==> config.mk <==
export PLATFORM = ihp-sg13g2
export DESIGN_NAME = mem_arbiter
export DESIGN_NICKNAME = d
export VERILOG_FILES = /design/src/rtl/mem_arbiter.sv
export SDC_FILE = /design/constraint.sdc
export NUM_CORES = 1
export LEC_CHECK = 0
export ABC_AREA = 1
export ABC_CLOCK_PERIOD_IN_PS = 2780
export BUFFER_PORTS_ARGS = -buffer_cell sg13g2_buf_2
export CAP_MARGIN = 10
export CORE_ASPECT_RATIO = 1.4
export CORE_MARGIN = 17
export CORE_UTILIZATION = 53
export CTS_CLUSTER_SIZE = 4
export DETAILED_ROUTE_END_ITERATION = 6
export MAX_ROUTING_LAYER = Metal4
export PLACE_DENSITY = 0.87
export SYNTH_ARGS = -nofsm -noshare
export SYNTH_HDL_FRONTEND = slang
export SYNTH_SLANG_ARGS = --single-unit
==> constraint.sdc <==
create_clock -name clock -period 2.78 [get_ports clock]
set_input_delay 0.556 -clock clock [delete_from_list [all_inputs] [get_ports clock]]
set_output_delay 0.556 -clock clock [all_outputs]
set_load 0.01 [all_outputs]
==> src/rtl/mem_arbiter.sv <==
// Arbitrates instruction-fetch and data requests onto one single-port memory, one access in flight.
// Latency: grant is combinational in IDLE, mem_en the next cycle, valid one cycle after mem_ready.
// Backpressure: requesters hold req until gnt; the memory stalls the access by withholding mem_ready.
module mem_arbiter #(
    parameter int STARVE_LIMIT = 4,
    parameter int AW           = 32
) (
    input  logic          clock,
    input  logic          reset,
    input  logic          if_req,
    input  logic [AW-1:0] if_addr,
    output logic          if_gnt,
    output logic [31:0]   if_rdata,
    output logic          if_valid,
    input  logic          dm_req,
    input  logic          dm_we,
    input  logic [AW-1:0] dm_addr,
    input  logic [31:0]   dm_wdata,
    output logic          dm_gnt,
    output logic [31:0]   dm_rdata,
    output logic          dm_valid,
    output logic          mem_en,
    output logic          mem_we,
    output logic [AW-1:0] mem_addr,
    output logic [31:0]   mem_wdata,
    input  logic [31:0]   mem_rdata,
    input  logic          mem_ready
);

    typedef enum logic [1:0] {
        IDLE    = 2'd0,
        BUSY_IF = 2'd1,
        BUSY_DM = 2'd2
    } state_t;

    localparam logic [3:0] LIMIT = 4'(STARVE_LIMIT);

    state_t        state_q, state_d;
    logic [3:0]    starve_q, starve_d;
    logic [AW-1:0] addr_q, addr_d;
    logic          we_q, we_d;
    logic [31:0]   wdata_q, wdata_d;
    logic [31:0]   if_rdata_q, if_rdata_d;
    logic [31:0]   dm_rdata_q, dm_rdata_d;
    logic          if_valid_q, if_valid_d;
    logic          dm_valid_q, dm_valid_d;
    logic          if_win, dm_win;

    // Data side wins ties until the fetch has been passed over STARVE_LIMIT times.
    always_comb begin
        if_win = if_req && (!dm_req || (starve_q == LIMIT));
        dm_win = dm_req && !if_win;
    end

    always_ff @(posedge clock or negedge reset) begin
        if (!reset) begin
            state_q <= IDLE;
        end else begin
            state_q <= state_d;
        end
    end

    always_comb begin
        state_d = state_q;
        case (state_q)
            IDLE: begin
                if (if_win) begin
                    state_d = BUSY_IF;
                end else if (dm_win) begin
                    state_d = BUSY_DM;
                end
            end
            BUSY_IF, BUSY_DM: begin
                if (mem_ready) begin
                    state_d = IDLE;
                end
            end
            default: state_d = IDLE;
        endcase
    end

    always_comb begin
        if_gnt    = (state_q == IDLE) && if_win;
        dm_gnt    = (state_q == IDLE) && dm_win;
        mem_en    = (state_q == BUSY_IF) || (state_q == BUSY_DM);
        mem_we    = (state_q == BUSY_DM) && we_q;
        mem_addr  = addr_q;
        mem_wdata = wdata_q;
        if_rdata  = if_rdata_q;
        if_valid  = if_valid_q;
        dm_rdata  = dm_rdata_q;
        dm_valid  = dm_valid_q;
    end

    always_comb begin
        addr_d   = addr_q;
        we_d     = we_q;
        wdata_d  = wdata_q;
        starve_d = starve_q;
        if (if_gnt) begin
            addr_d   = if_addr;
            we_d     = 1'b0;
            wdata_d  = '0;
            starve_d = '0;
        end else if (dm_gnt) begin
            addr_d  = dm_addr;
            we_d    = dm_we;
            wdata_d = dm_wdata;
            if (if_req && (starve_q < LIMIT)) begin
                starve_d = starve_q + 4'd1;
            end
        end
        // Stores also capture mem_rdata; the requester ignores it.
        if_valid_d = (state_q == BUSY_IF) && mem_ready;
        dm_valid_d = (state_q == BUSY_DM) && mem_ready;
        if_rdata_d = if_valid_d ? mem_rdata : if_rdata_q;
        dm_rdata_d = dm_valid_d ? mem_rdata : dm_rdata_q;
    end

    always_ff @(posedge clock or negedge reset) begin
        if (!reset) begin
            starve_q   <= '0;
            addr_q     <= '0;
            we_q       <= 1'b0;
            wdata_q    <= '0;
            if_rdata_q <= '0;
            dm_rdata_q <= '0;
            if_valid_q <= 1'b0;
            dm_valid_q <= 1'b0;
        end else begin
            starve_q   <= starve_d;
            addr_q     <= addr_d;
            we_q       <= we_d;
            wdata_q    <= wdata_d;
            if_rdata_q <= if_rdata_d;
            dm_rdata_q <= dm_rdata_d;
            if_valid_q <= if_valid_d;
            dm_valid_q <= dm_valid_d;
        end
    end

endmodule

# Word level (Yosys, flattened, before mapping)
# Index checks and enable logic that the tools add are counted.
# word_totals
inputBits,134
regBits,137
elab_cells,47
output_inout_bits,134
# op_classes
reduce_logical,18
n_addsub,1
n_eq_ne,5
n_mux,13
magnitude_cmp,1
# ops
operator,count
$mux W32,4
$mux W4,3
$logic_and A1 B1 Y1,8
$mux W2,3
$add A4 B1 Y4 const B,1
$eq A4 B3 Y1 const B,1
$lt A4 B3 Y1 const B,1
$pmux W2 S2,1
$reduce_and A2 Y1,2
$reduce_bool A2 Y1,2
$ne A3 B3 Y1 const B,1
$eq A2 B1 Y1 const B,1
$eq A2 B2 Y1 const B,1
$logic_not A1 Y1,2
$logic_not A2 Y1,1
$logic_or A1 B1 Y1,2
$mux W1,2
$ne A2 B2 Y1 const B,1
$reduce_or A2 Y1,1

# Longest topological paths before layout
# Gate-level depths: netlist (run 1).
# depth
ltp_word,8
mapped_depth,12
ltp_nobuf,9

# Worst setup path after synthesis (run 1)
# OpenSTA, ideal clock, no wires.
# synth_path
kind,input to output
from,input dm_req
to,output dm_gnt
setup_slack_ps,1193
stages,7
arrival_time_ps,1031
n_path_buf,3
required_ps,2224
path_cell_list,nand2_1 > buf_4 > nand2_1 > nand2_1 > nor2_1 > buf_4 > buf_4
# synth_via
elab_chain_len,6
# synth_lines
element,line_no,text
from (decl),15,"input logic dm_req,"
$logic_not A1 Y1,51,if_win = if_req && (!dm_req || (starve_q == LIMIT));
$logic_or A1 B1 Y1,51,
$logic_and A1 B1 Y1,51,
$logic_not A1 Y1,52,dm_win = dm_req && !if_win;
$logic_and A1 B1 Y1 (*),52,
$logic_and A1 B1 Y1 (*),84,dm_gnt = (state_q == IDLE) && dm_win;
to (decl),19,"output logic dm_gnt,"
# Every way passes the cells marked *; elsewhere a longest branch is shown, timed or not.

# Worst setup path in the final report (run 1)
# layout_path
from,register starve_q[2]
to,output if_gnt
# layout_via
elab_chain_len,4
# layout_lines
element,line_no,text
from (decl),39,"logic [3:0] starve_q, starve_d;"
from (signal assigned),131,starve_q <= starve_d;
$eq A4 B3 Y1,51,
$logic_or A1 B1 Y1,51,
$logic_and A1 B1 Y1,51,
$logic_and A1 B1 Y1,83,if_gnt = (state_q == IDLE) && if_win;
to (decl),12,"output logic if_gnt,"
# No other way between the ends.

==> results of run 1 <==
[cells in the mapped netlist]
cell type    n  area, um2
nand2_1    177       1280
dfrbpq_1   137       6710
inv_1      105        572
o21ai_1     99        898
nand4_1     35        381
nand3_1     34        308
nand2b_1    32        290
buf_1       25        181
buf_2        9       81.6
buf_4        8        116
nor2_1       5       36.3
buf_8        3       70.8
inv_2        3       21.8
nor2b_1      3       27.2
a21o_1       2       25.4
nor2_2       2       21.8
nor3_1       1       9.07
xnor2_1      1       14.5
[logic make-up (layout without fill, tap and decap cells)]
group	Yosys count	count (layout)	share of synthesized area
flops	137	137	0.607
xor+xnor	1	1	0.00131
compound gates	101	101	0.0836
simple gates	289	289	0.213
buf+inv	153	515	0.0944
[report_power, final]
group	internal, mW	total [mW]	switching (mW)
Combinational	0.917	2.22	1.31
Sequential	3.95	4.27	0.325
Clock	1.71	2.41	0.701
[cell type report]
cell class	count	area, um2	area share
clock buffers	49	1500	0.0991
clock inverters	9	49.0	0.00323
inverters	108	593	0.0391
multi-input cells	391	3300	0.217
flip-flops and latches	137	6710	0.442
repair buffers	349	3020	0.199
[how the worst max path moves through the flow]
| stage | start | to | slack [ns] | cells past startpoint |
|---|---|---|---|---|
| finish | starve_q[2] | if_gnt | 0.75 | 8 |
| global route | starve_q[2] | if_gnt | 0.63 | 8 |
| CTS | starve_q[2] | if_gnt | 0.77 | 8 |
| detailed placement | if_req | mem_wdata[1] | 0.84 | 10 |
| global placement | if_req | mem_wdata[12] | 0.88 | 10 |
| floorplan | dm_req | dm_gnt | 1.19 | 7 |
[through the flow]
| step | std cells | total power [mW] | util | hold WS (ns) |
|---|---|---|---|---|
| 2_1_floorplan | 681 | 5.36 | - | 0.278 |
| 5_1_grt | 1043 | 9.31 | 0.751 | 0.302 |
| 3_5_place_dp | 985 | 6.45 | 0.674 | 0.280 |
| 6_report | 1043 | 8.91 | 0.751 | 0.286 |
| 4_1_cts | 1043 | 8.93 | 0.751 | 0.287 |
| 3_3_place_gp | 985 | 6.37 | 0.674 | 0.276 |
[worst min-delay path, stage by stage (launching register included)]
cell and delay [ns]:
dfrbpq_1 0.17, nand2_1 0.04, o21ai_1 0.04
[placed cells by master, fill, tap and decap left out, types with 5 or more instances in the layout]
master / instances
buf_1: 81
buf_16: 16
buf_2: 268
buf_8: 33
dfrbpq_1: 137
inv_1: 114
nand2_1: 177
nand2b_1: 32
nand3_1: 34
nand4_1: 35
nor2_1: 5
o21ai_1: 99
[flip-flops by register name, summed over array words and instances (netlist names)]
| register | count |
|---|---|
| state_q | 2 |
| starve_q | 4 |
| if_valid | 1 |
| mem_addr | 32 |
| dm_valid | 1 |
| if_rdata | 32 |
| we_q | 1 |
| mem_wdata | 32 |
| dm_rdata | 32 |
[metal layers]
metal | GRT usage | share of wire
Metal5 | - | 0
Metal4 | 0.00307 | 0.043
Metal3 | 0.164 | 0.40
Metal2 | 0.317 | 0.56
==> out/summary.txt, run 1 <==
Metal2 Wirelength -> 15700 um
Slew Viols, Final -> 0
CP Class -> flop to output pin
Starting Density -> 0.547
Share of cells above drive strength 1 -> 0.309
Register area share after synthesis -> 0.607
Die ar. -> 32000 um2
Number of diodes -> 0
Max-cap violation count -> 0
Max Freq -> 494 MHz
Port Buffers -> 267
Clk sinks -> 137
Post-CTS setup buffers -> 0
Post-DR wirelength/cell -> 27.1 um
Die H -> 205 um
Critical path cell sequence -> inv_2, nor2_2, nand2_1, nand2_1, buf_1, nand3_1, inv_2, buf_2
CTS Hold Bufs -> 0
FF-to-FF Start -> starve_q[2]
Slowest cell on the critical path -> nand3_1
Slew @ Worst Pin -> 0.303 ns
Post-Synthesis Cells -> 681
CTS tree -> built
Clk buf depth -> 3
WP data arrival -> 1.47 ns
Crit path max-delay family -> simple AND/OR/NAND/NOR gates
CTS buffer count -> 49
DRT Pass-1 Iters -> 5
Fin area -> 15200 um2
Remaining antenna violation count -> 0
Synth warn -> 1
Ports -> 268
Violated checks -> max-fanout violations
Routability cong. -> 0.718
CP max stage delay -> 0.27 ns
Worst Hold Class -> flop to flop
DP Worst Slack -> 0.842 ns
Reg2reg end -> mem_addr[9]
Via count -> 5802
Rows -> 44
Hold Path Sink -> if_rdata[1]
Synthesis-stage register bit count -> 137
R2R setup slack -> 1.10 ns
Critical Path RT -> 2.22 ns
Num tapcells -> 0
Hold Crit Start -> if_rdata[1]
Post-detail-place hpwl -> 22000 um
Worst-path clk slew -> 0.02 ns
Post-Syn Area per Cell -> 16.2 um2
Syn Std Cell Area -> 11100 um2
WL Metal4 -> 1210 um
Final net count -> 1170
H-tree Lvls -> 5
Reg2Reg Depth -> 12
Max-slew headroom -> 0.879
CORE AREA -> 20200 um2
Residual DRC count -> 0
Metal3 wire length -> 11300 um
WL final -> 28200 um
Setup Skew -> 0.00797 ns
GRT overflow -> 0
Placed cell area -> 13600 um2
Layout Area Growth over Synthesis -> 37.3%
Antenna violations before repair -> 0
Largest net degree at the start of global routing -> 17
Tcrit/Tclk final -> 0.729
RSZ-0062 raised after global routing -> false
Unique masters post-synth -> 18
Crit-path max FO -> 8
Synth Net Count -> 815
First-pass GRT wire length -> 42000 um
Die width -> 156 um
Final hold violations -> 0
Avg Vias per Cell -> 5.56
Minimum clock period -> 2.03 ns
Hold path depth -> 2
Pwr dens -> 587 nW/um2
GRT Total Usage -> 0.162
Crit. End Element -> output pin
Clk Latency, worst-skew pair -> 0.36 ns
Peak supply drop -> 15500 uV
Final setup viols -> 0
Static Leak -> 442 nW
Drt initial violations -> 409
Critical path startpoint category -> flop
Crit path buf inv count -> 4
Clk Tree Root Cell -> buf_8
Max-fanout violation count -> 1
Setup TNS -> 0 ns
Vias in the first global route -> 5722
Status -> finished, violations left
Final WS setup -> 0.755 ns
FILL cells -> 875
CTS resizes -> 0
No activity file was read; power rests on OpenSTA's default activity.
==> inputs of run 2 (changes only) <==
- ABC_CLOCK_PERIOD_IN_PS: 2780 -> 1900
- CORE_UTILIZATION: 53 -> 50
- PLACE_DENSITY: 0.87 -> 0.83
- clock period: 2.78 -> 1.9 ns (I/O delays scaled with it)
==> run 2 against run 1 <==
  * Utilization shrank 5.0 points
  * Cell count is 0.96% higher
  * Register-to-register slack lost 0.71 ns
  * The flow still finishes with violations (max-fanout violations)
  * Wire length decreased by 3.7%
  * Hold slack lost 0.10 ns
  * Critical path type unchanged
  * First-iteration DRC count fell by 24%
  * Sequential share of layout area down 0.27 points
  * Worst setup slack got worse by 0.60 ns
==> out/summary.txt, run 2 (synthesized netlist as in run 1, its figures left out) <==
Minimum clock period -> 1.74 ns
Largest net degree at the start of global routing -> 17
Status -> finished, violations left
Crit. End Element -> output pin
Static Leak -> 529 nW
Rows -> 46
Commonest non-fill, non-tap cell in the layout -> buf_2
FF-to-FF Start -> starve_q[2]
CTS tree -> built
Placed cell area -> 13700 um2
Final setup viols -> 0
Sequential Power Share -> 0.479
WP data arrival -> 1.36 ns
Worst-path clk slew -> 0.02 ns
Die H -> 210 um
Final hold violations -> 0
GRT Total Usage -> 0.150
Max-cap violation count -> 0
Post-CTS setup buffers -> 0
Worst Hold Class -> input port to flop
Residual DRC count -> 0
CORE AREA -> 21800 um2
Antenna violations before repair -> 0
Routability cong. -> 0.721
CP startpoint -> starve_q[2]
Share of cells above drive strength 1 -> 0.310
Avg Vias per Cell -> 5.46
Port Buffers -> 267
Vias in the first global route -> 5913
Logic pwr share -> 0.248
Die width -> 160 um
CTS buffer count -> 49
Critical Path End -> if_gnt
Clock Power Share -> 0.273
Number of diodes -> 0
Pwr dens -> 851 nW/um2
Slew @ Worst Pin -> 0.269 ns
DRT Pass-1 Iters -> 4
Crit-path max FO -> 8
Violated checks -> max-fanout violations
Critical path startpoint category -> flop
Final net count -> 1180
Multi-input logic area -> 3300 um2
Setup Skew -> 0.00560 ns
Starting Density -> 0.507
Max-fanout violation count -> 1
Clk Tree Root Cell -> buf_8
Via count -> 5754
Most frequent cells in the layout -> 271 x buf_2, 177 x nand2_1, 137 x dfrbpq_1
Remaining antenna violation count -> 0
Slew Viols, Final -> 0
Reg2Reg Depth -> 11
Setup TNS -> 0 ns
Clk sinks -> 137
CP Class -> flop to output pin
Peak supply drop -> 22900 uV
R2R setup slack -> 0.39 ns
CTS resizes -> 0
Tcrit/Tclk final -> 0.918
RSZ-0062 raised after global routing -> false
GRT overflow -> 0
Clk Latency, worst-skew pair -> 0.36 ns
Fin area -> 15300 um2
First-pass GRT wire length -> 41600 um
Psw -> 3.36 mW
Layout Area Growth over Synthesis -> 38.2%
Sequential cell area -> 6710 um2
Ports -> 268
Post-DR wirelength/cell -> 25.8 um
Sw frac -> 0.259
Max-slew headroom -> 0.893
WL final -> 27200 um
Num tapcells -> 0
Die ar. -> 33500 um2
Critical Path RT -> 1.52 ns
Cell-internal power -> 9.64 mW
CTS Hold Bufs -> 0
Max Freq -> 573 MHz
FILL cells -> 1021
Reg2reg end -> mem_addr[25]
Clk buf depth -> 3
Drt initial violations -> 311
H-tree Lvls -> 5
Post-detail-place hpwl -> 21300 um
-- run 2: cell types whose count changed in the layout (fill, tap and decap cells not counted), sizes merged --
cell	before	now
buf	398	408
-- run 2: final cells by class --
| class | count | area share |
|---|---|---|
| timing repair buffer | 359 | 0.204 |
| inverter | 108 | 0.0389 |
| clock inverter | 9 | 0.00321 |
| multi-input combinational | 391 | 0.216 |
| clock buffer | 49 | 0.0985 |
| sequential | 137 | 0.440 |
-- run 2: worst min path at each step --
stage | depth (start not counted) | slack, ns | end | start
6_report | 3 | 0.18 | mem_wdata[25] | dm_wdata[25]
5_1_grt | 3 | 0.17 | mem_wdata[19] | dm_wdata[19]
4_1_cts | 3 | 0.17 | mem_wdata[11] | dm_wdata[11]
3_5_place_dp | 2 | 0.28 | dm_rdata[7] | dm_rdata[7]
3_3_place_gp | 2 | 0.28 | if_rdata[17] | if_rdata[17]
2_1_floorplan | 1 | 0.28 | starve_q[3] | starve_q[3]
-- run 2: per-layer routing --
metal	part of all wire	up-vias	GRT usage	wire [um]
Metal1	-	3004	-	-
Metal2	0.55	2617	0.287	14900
Metal3	0.41	133	0.157	11300
Metal4	0.038	0	0.00349	1040
Metal5	0	-	-	0
-- run 2: through the flow --
stage	setup WS, ns	hold WS, ns	utilization	power, mW	instances
after detailed placement	0.345	0.280	0.630	9.46	995
final	0.155	0.185	0.701	13.0	1053
after CTS	0.138	0.167	0.701	13.1	1053
after global placement	0.394	0.277	0.630	9.35	995
after global routing	0.00548	0.165	0.701	13.6	1053
after floorplan	0.665	0.278	-	7.84	681
-- run 2: worst max-delay path: stages, from the launching register on --
cell      delay (ns)
dfrbpq_1        0.21
inv_2           0.05
nor2_2          0.04
nand2_1         0.05
nand2_1         0.04
buf_1           0.14
nand3_1         0.27
inv_2           0.10
buf_2           0.11
-- run 2: power by group through the flow --
stage                     Sequential (mW)  Clock [mW]  Combinational [mW]
after CTS                            6.22        3.57                3.26
after detailed placement             6.23           0                3.23
after global routing                 6.32        3.71                3.59
final                                6.22        3.55                3.23
after floorplan                      6.42           0                1.42
after global placement               6.21           0                3.14
==> inputs of run 3 (changes only) <==
- CELL_PAD_IN_SITES_DETAIL_PLACEMENT: not set -> 0
- CELL_PAD_IN_SITES_GLOBAL_PLACEMENT: not set -> 1
- CORE_UTILIZATION: 50 -> 38
- GPL_TIMING_DRIVEN: not set -> 1
- PLACE_DENSITY: 0.83 -> 0.84
==> run 3 against run 2 <==
  * The run still ends with max-fanout violations unresolved
  * Die area is 25% higher
  * Hold slack worse by 0.0038 ns
  * Utilization is 16 points lower
  * Critical path type unchanged
  * Largest cell class unchanged
==> out/summary.txt, run 3 (synthesized netlist as in run 1, its figures left out) <==
Minimum clock period -> 1.73 ns
Rows -> 52
H-tree Lvls -> 5
Slew Viols, Final -> 0
Clk Latency, worst-skew pair -> 0.36 ns
Number of diodes -> 0
Post-DR wirelength/cell -> 26.2 um
CP Class -> flop to output pin
Placed cell area -> 13700 um2
Clk Tree Root Cell -> buf_8
CTS tree -> built
WL final -> 27600 um
R2R setup slack -> 0.43 ns
Max-cap violation count -> 0
Violated checks -> max-fanout violations
Placed insts -> 990
Final net count -> 1177
FILL cells -> 1672
Clk sinks -> 137
CP max stage delay -> 0.23 ns
Critical path cell sequence -> nor2_1, buf_1, nand2_1, nor2_1, buf_2
Commonest non-fill, non-tap cell in the layout -> buf_2
Cell-internal power -> 9.64 mW
Routability cong. -> 0.683
Fin area -> 15300 um2
Die ar. -> 42000 um2
Most frequent cells in the layout -> 271 x buf_2, 177 x nand2_1, 137 x dfrbpq_1
Drt initial violations -> 326
Crit path buf inv count -> 2
Max-fanout violation count -> 1
Sw frac -> 0.257
Crit path max-delay family -> simple AND/OR/NAND/NOR gates
Starting Density -> 0.392
Tcrit/Tclk final -> 0.909
Multi-input logic area -> 3300 um2
Clk buf depth -> 3
Vias in the first global route -> 5777
Static Leak -> 902 nW
First-pass GRT wire length -> 40700 um
Critical path startpoint category -> flop
Clock Power Share -> 0.274
Final setup viols -> 0
CTS Hold Bufs -> 0
CORE AREA -> 28200 um2
Setup Skew -> 0.00612 ns
GRT Total Usage -> 0.120
Port Buffers -> 267
Avg Vias per Cell -> 5.26
Sequential cell area -> 6710 um2
Logic pwr share -> 0.246
WP data arrival -> 1.35 ns
Antenna violations before repair -> 0
Ports -> 268
Residual DRC count -> 0
Max Freq -> 579 MHz
Post-CTS setup buffers -> 0
Share of cells above drive strength 1 -> 0.311
Crit-path max FO -> 8
Final hold violations -> 0
Crit. End Element -> output pin
Status -> finished, violations left
Most frequent CP cell -> nor2_1
Psw -> 3.33 mW
Remaining antenna violation count -> 0
Critical Path RT -> 1.52 ns
Slowest cell on the critical path -> buf_1
GRT overflow -> 0
Non-filler instance count after layout -> 1050
CTS resizes -> 0
Sequential Power Share -> 0.480
Num tapcells -> 0
Via count -> 5519
Worst-path clk slew -> 0.03 ns
DRT Pass-1 Iters -> 4
Post-detail-place hpwl -> 22300 um
Die width -> 178 um
Max-slew headroom -> 0.904
Peak supply drop -> 39000 uV
CTS buffer count -> 49
Die H -> 236 um
Slew @ Worst Pin -> 0.242 ns
Worst Hold Class -> input port to flop
Pwr dens -> 850 nW/um2
Layout Area Growth over Synthesis -> 38.1%
Largest net degree at the start of global routing -> 17
[run 3: cell types whose count changed in the layout (fill, tap and decap cells not counted), sizes merged]
| cell | before | now |
|---|---|---|
| buf | 408 | 405 |
[run 3: final cells by class]
| type | count | share of cell area |
|---|---|---|
| flip-flops and latches | 137 | 0.440 |
| multi-input cells | 391 | 0.216 |
| repair buffers | 356 | 0.204 |
| clock buffers | 49 | 0.0986 |
| inverters | 108 | 0.0389 |
| clock inverters | 9 | 0.00321 |
[run 3: worst paths after layout]
kind                         startpoint       endpoint  cells after the start
max reg2reg                  state_q[0]    mem_addr[7]                      8
min in group asynchronous         reset   mem_wdata[4]                      1
max                          state_q[0]         dm_gnt                      5
min reg2reg                 if_rdata[6]    if_rdata[6]                      2
min                        dm_wdata[29]  mem_wdata[29]                      3
max in group asynchronous         reset   mem_addr[11]                      4
[run 3: through the flow]
stage / total power [mW] / utilization / hold slack (ns) / setup WS [ns] / setup TNS (ns)
finish: 13.0 / 0.541 / 0.181 / 0.174 / 0
detailed placement: 9.49 / 0.485 / 0.281 / 0.314 / 0
global route: 13.7 / 0.541 / 0.155 / -0.00407 / -0.00407
floorplan: 7.84 / - / 0.278 / 0.665 / 0
global placement: 9.42 / 0.485 / 0.277 / 0.379 / 0
CTS: 13.1 / 0.541 / 0.158 / 0.0750 / 0
[run 3: power groups by stage]
stage	combinational, mW	sequential, mW	clock, mW
floorplan	1.42	6.42	0
global placement	3.18	6.24	0
detailed placement	3.24	6.25	0
CTS	3.24	6.24	3.61
global route	3.57	6.34	3.77
finish	3.19	6.22	3.55
[run 3: tightest hold or removal path: stages]
cell     delay, ns
buf_2         0.06
nand2_1       0.03
o21ai_1       0.04
[run 3: layer usage]
metal   wire length (um)  up-vias  global-route usage
Metal1                 -     2992                   -
Metal2             15500     2458               0.230
Metal3             11500       69               0.127
Metal4               558        0                   0
Metal5                 0        -                   -
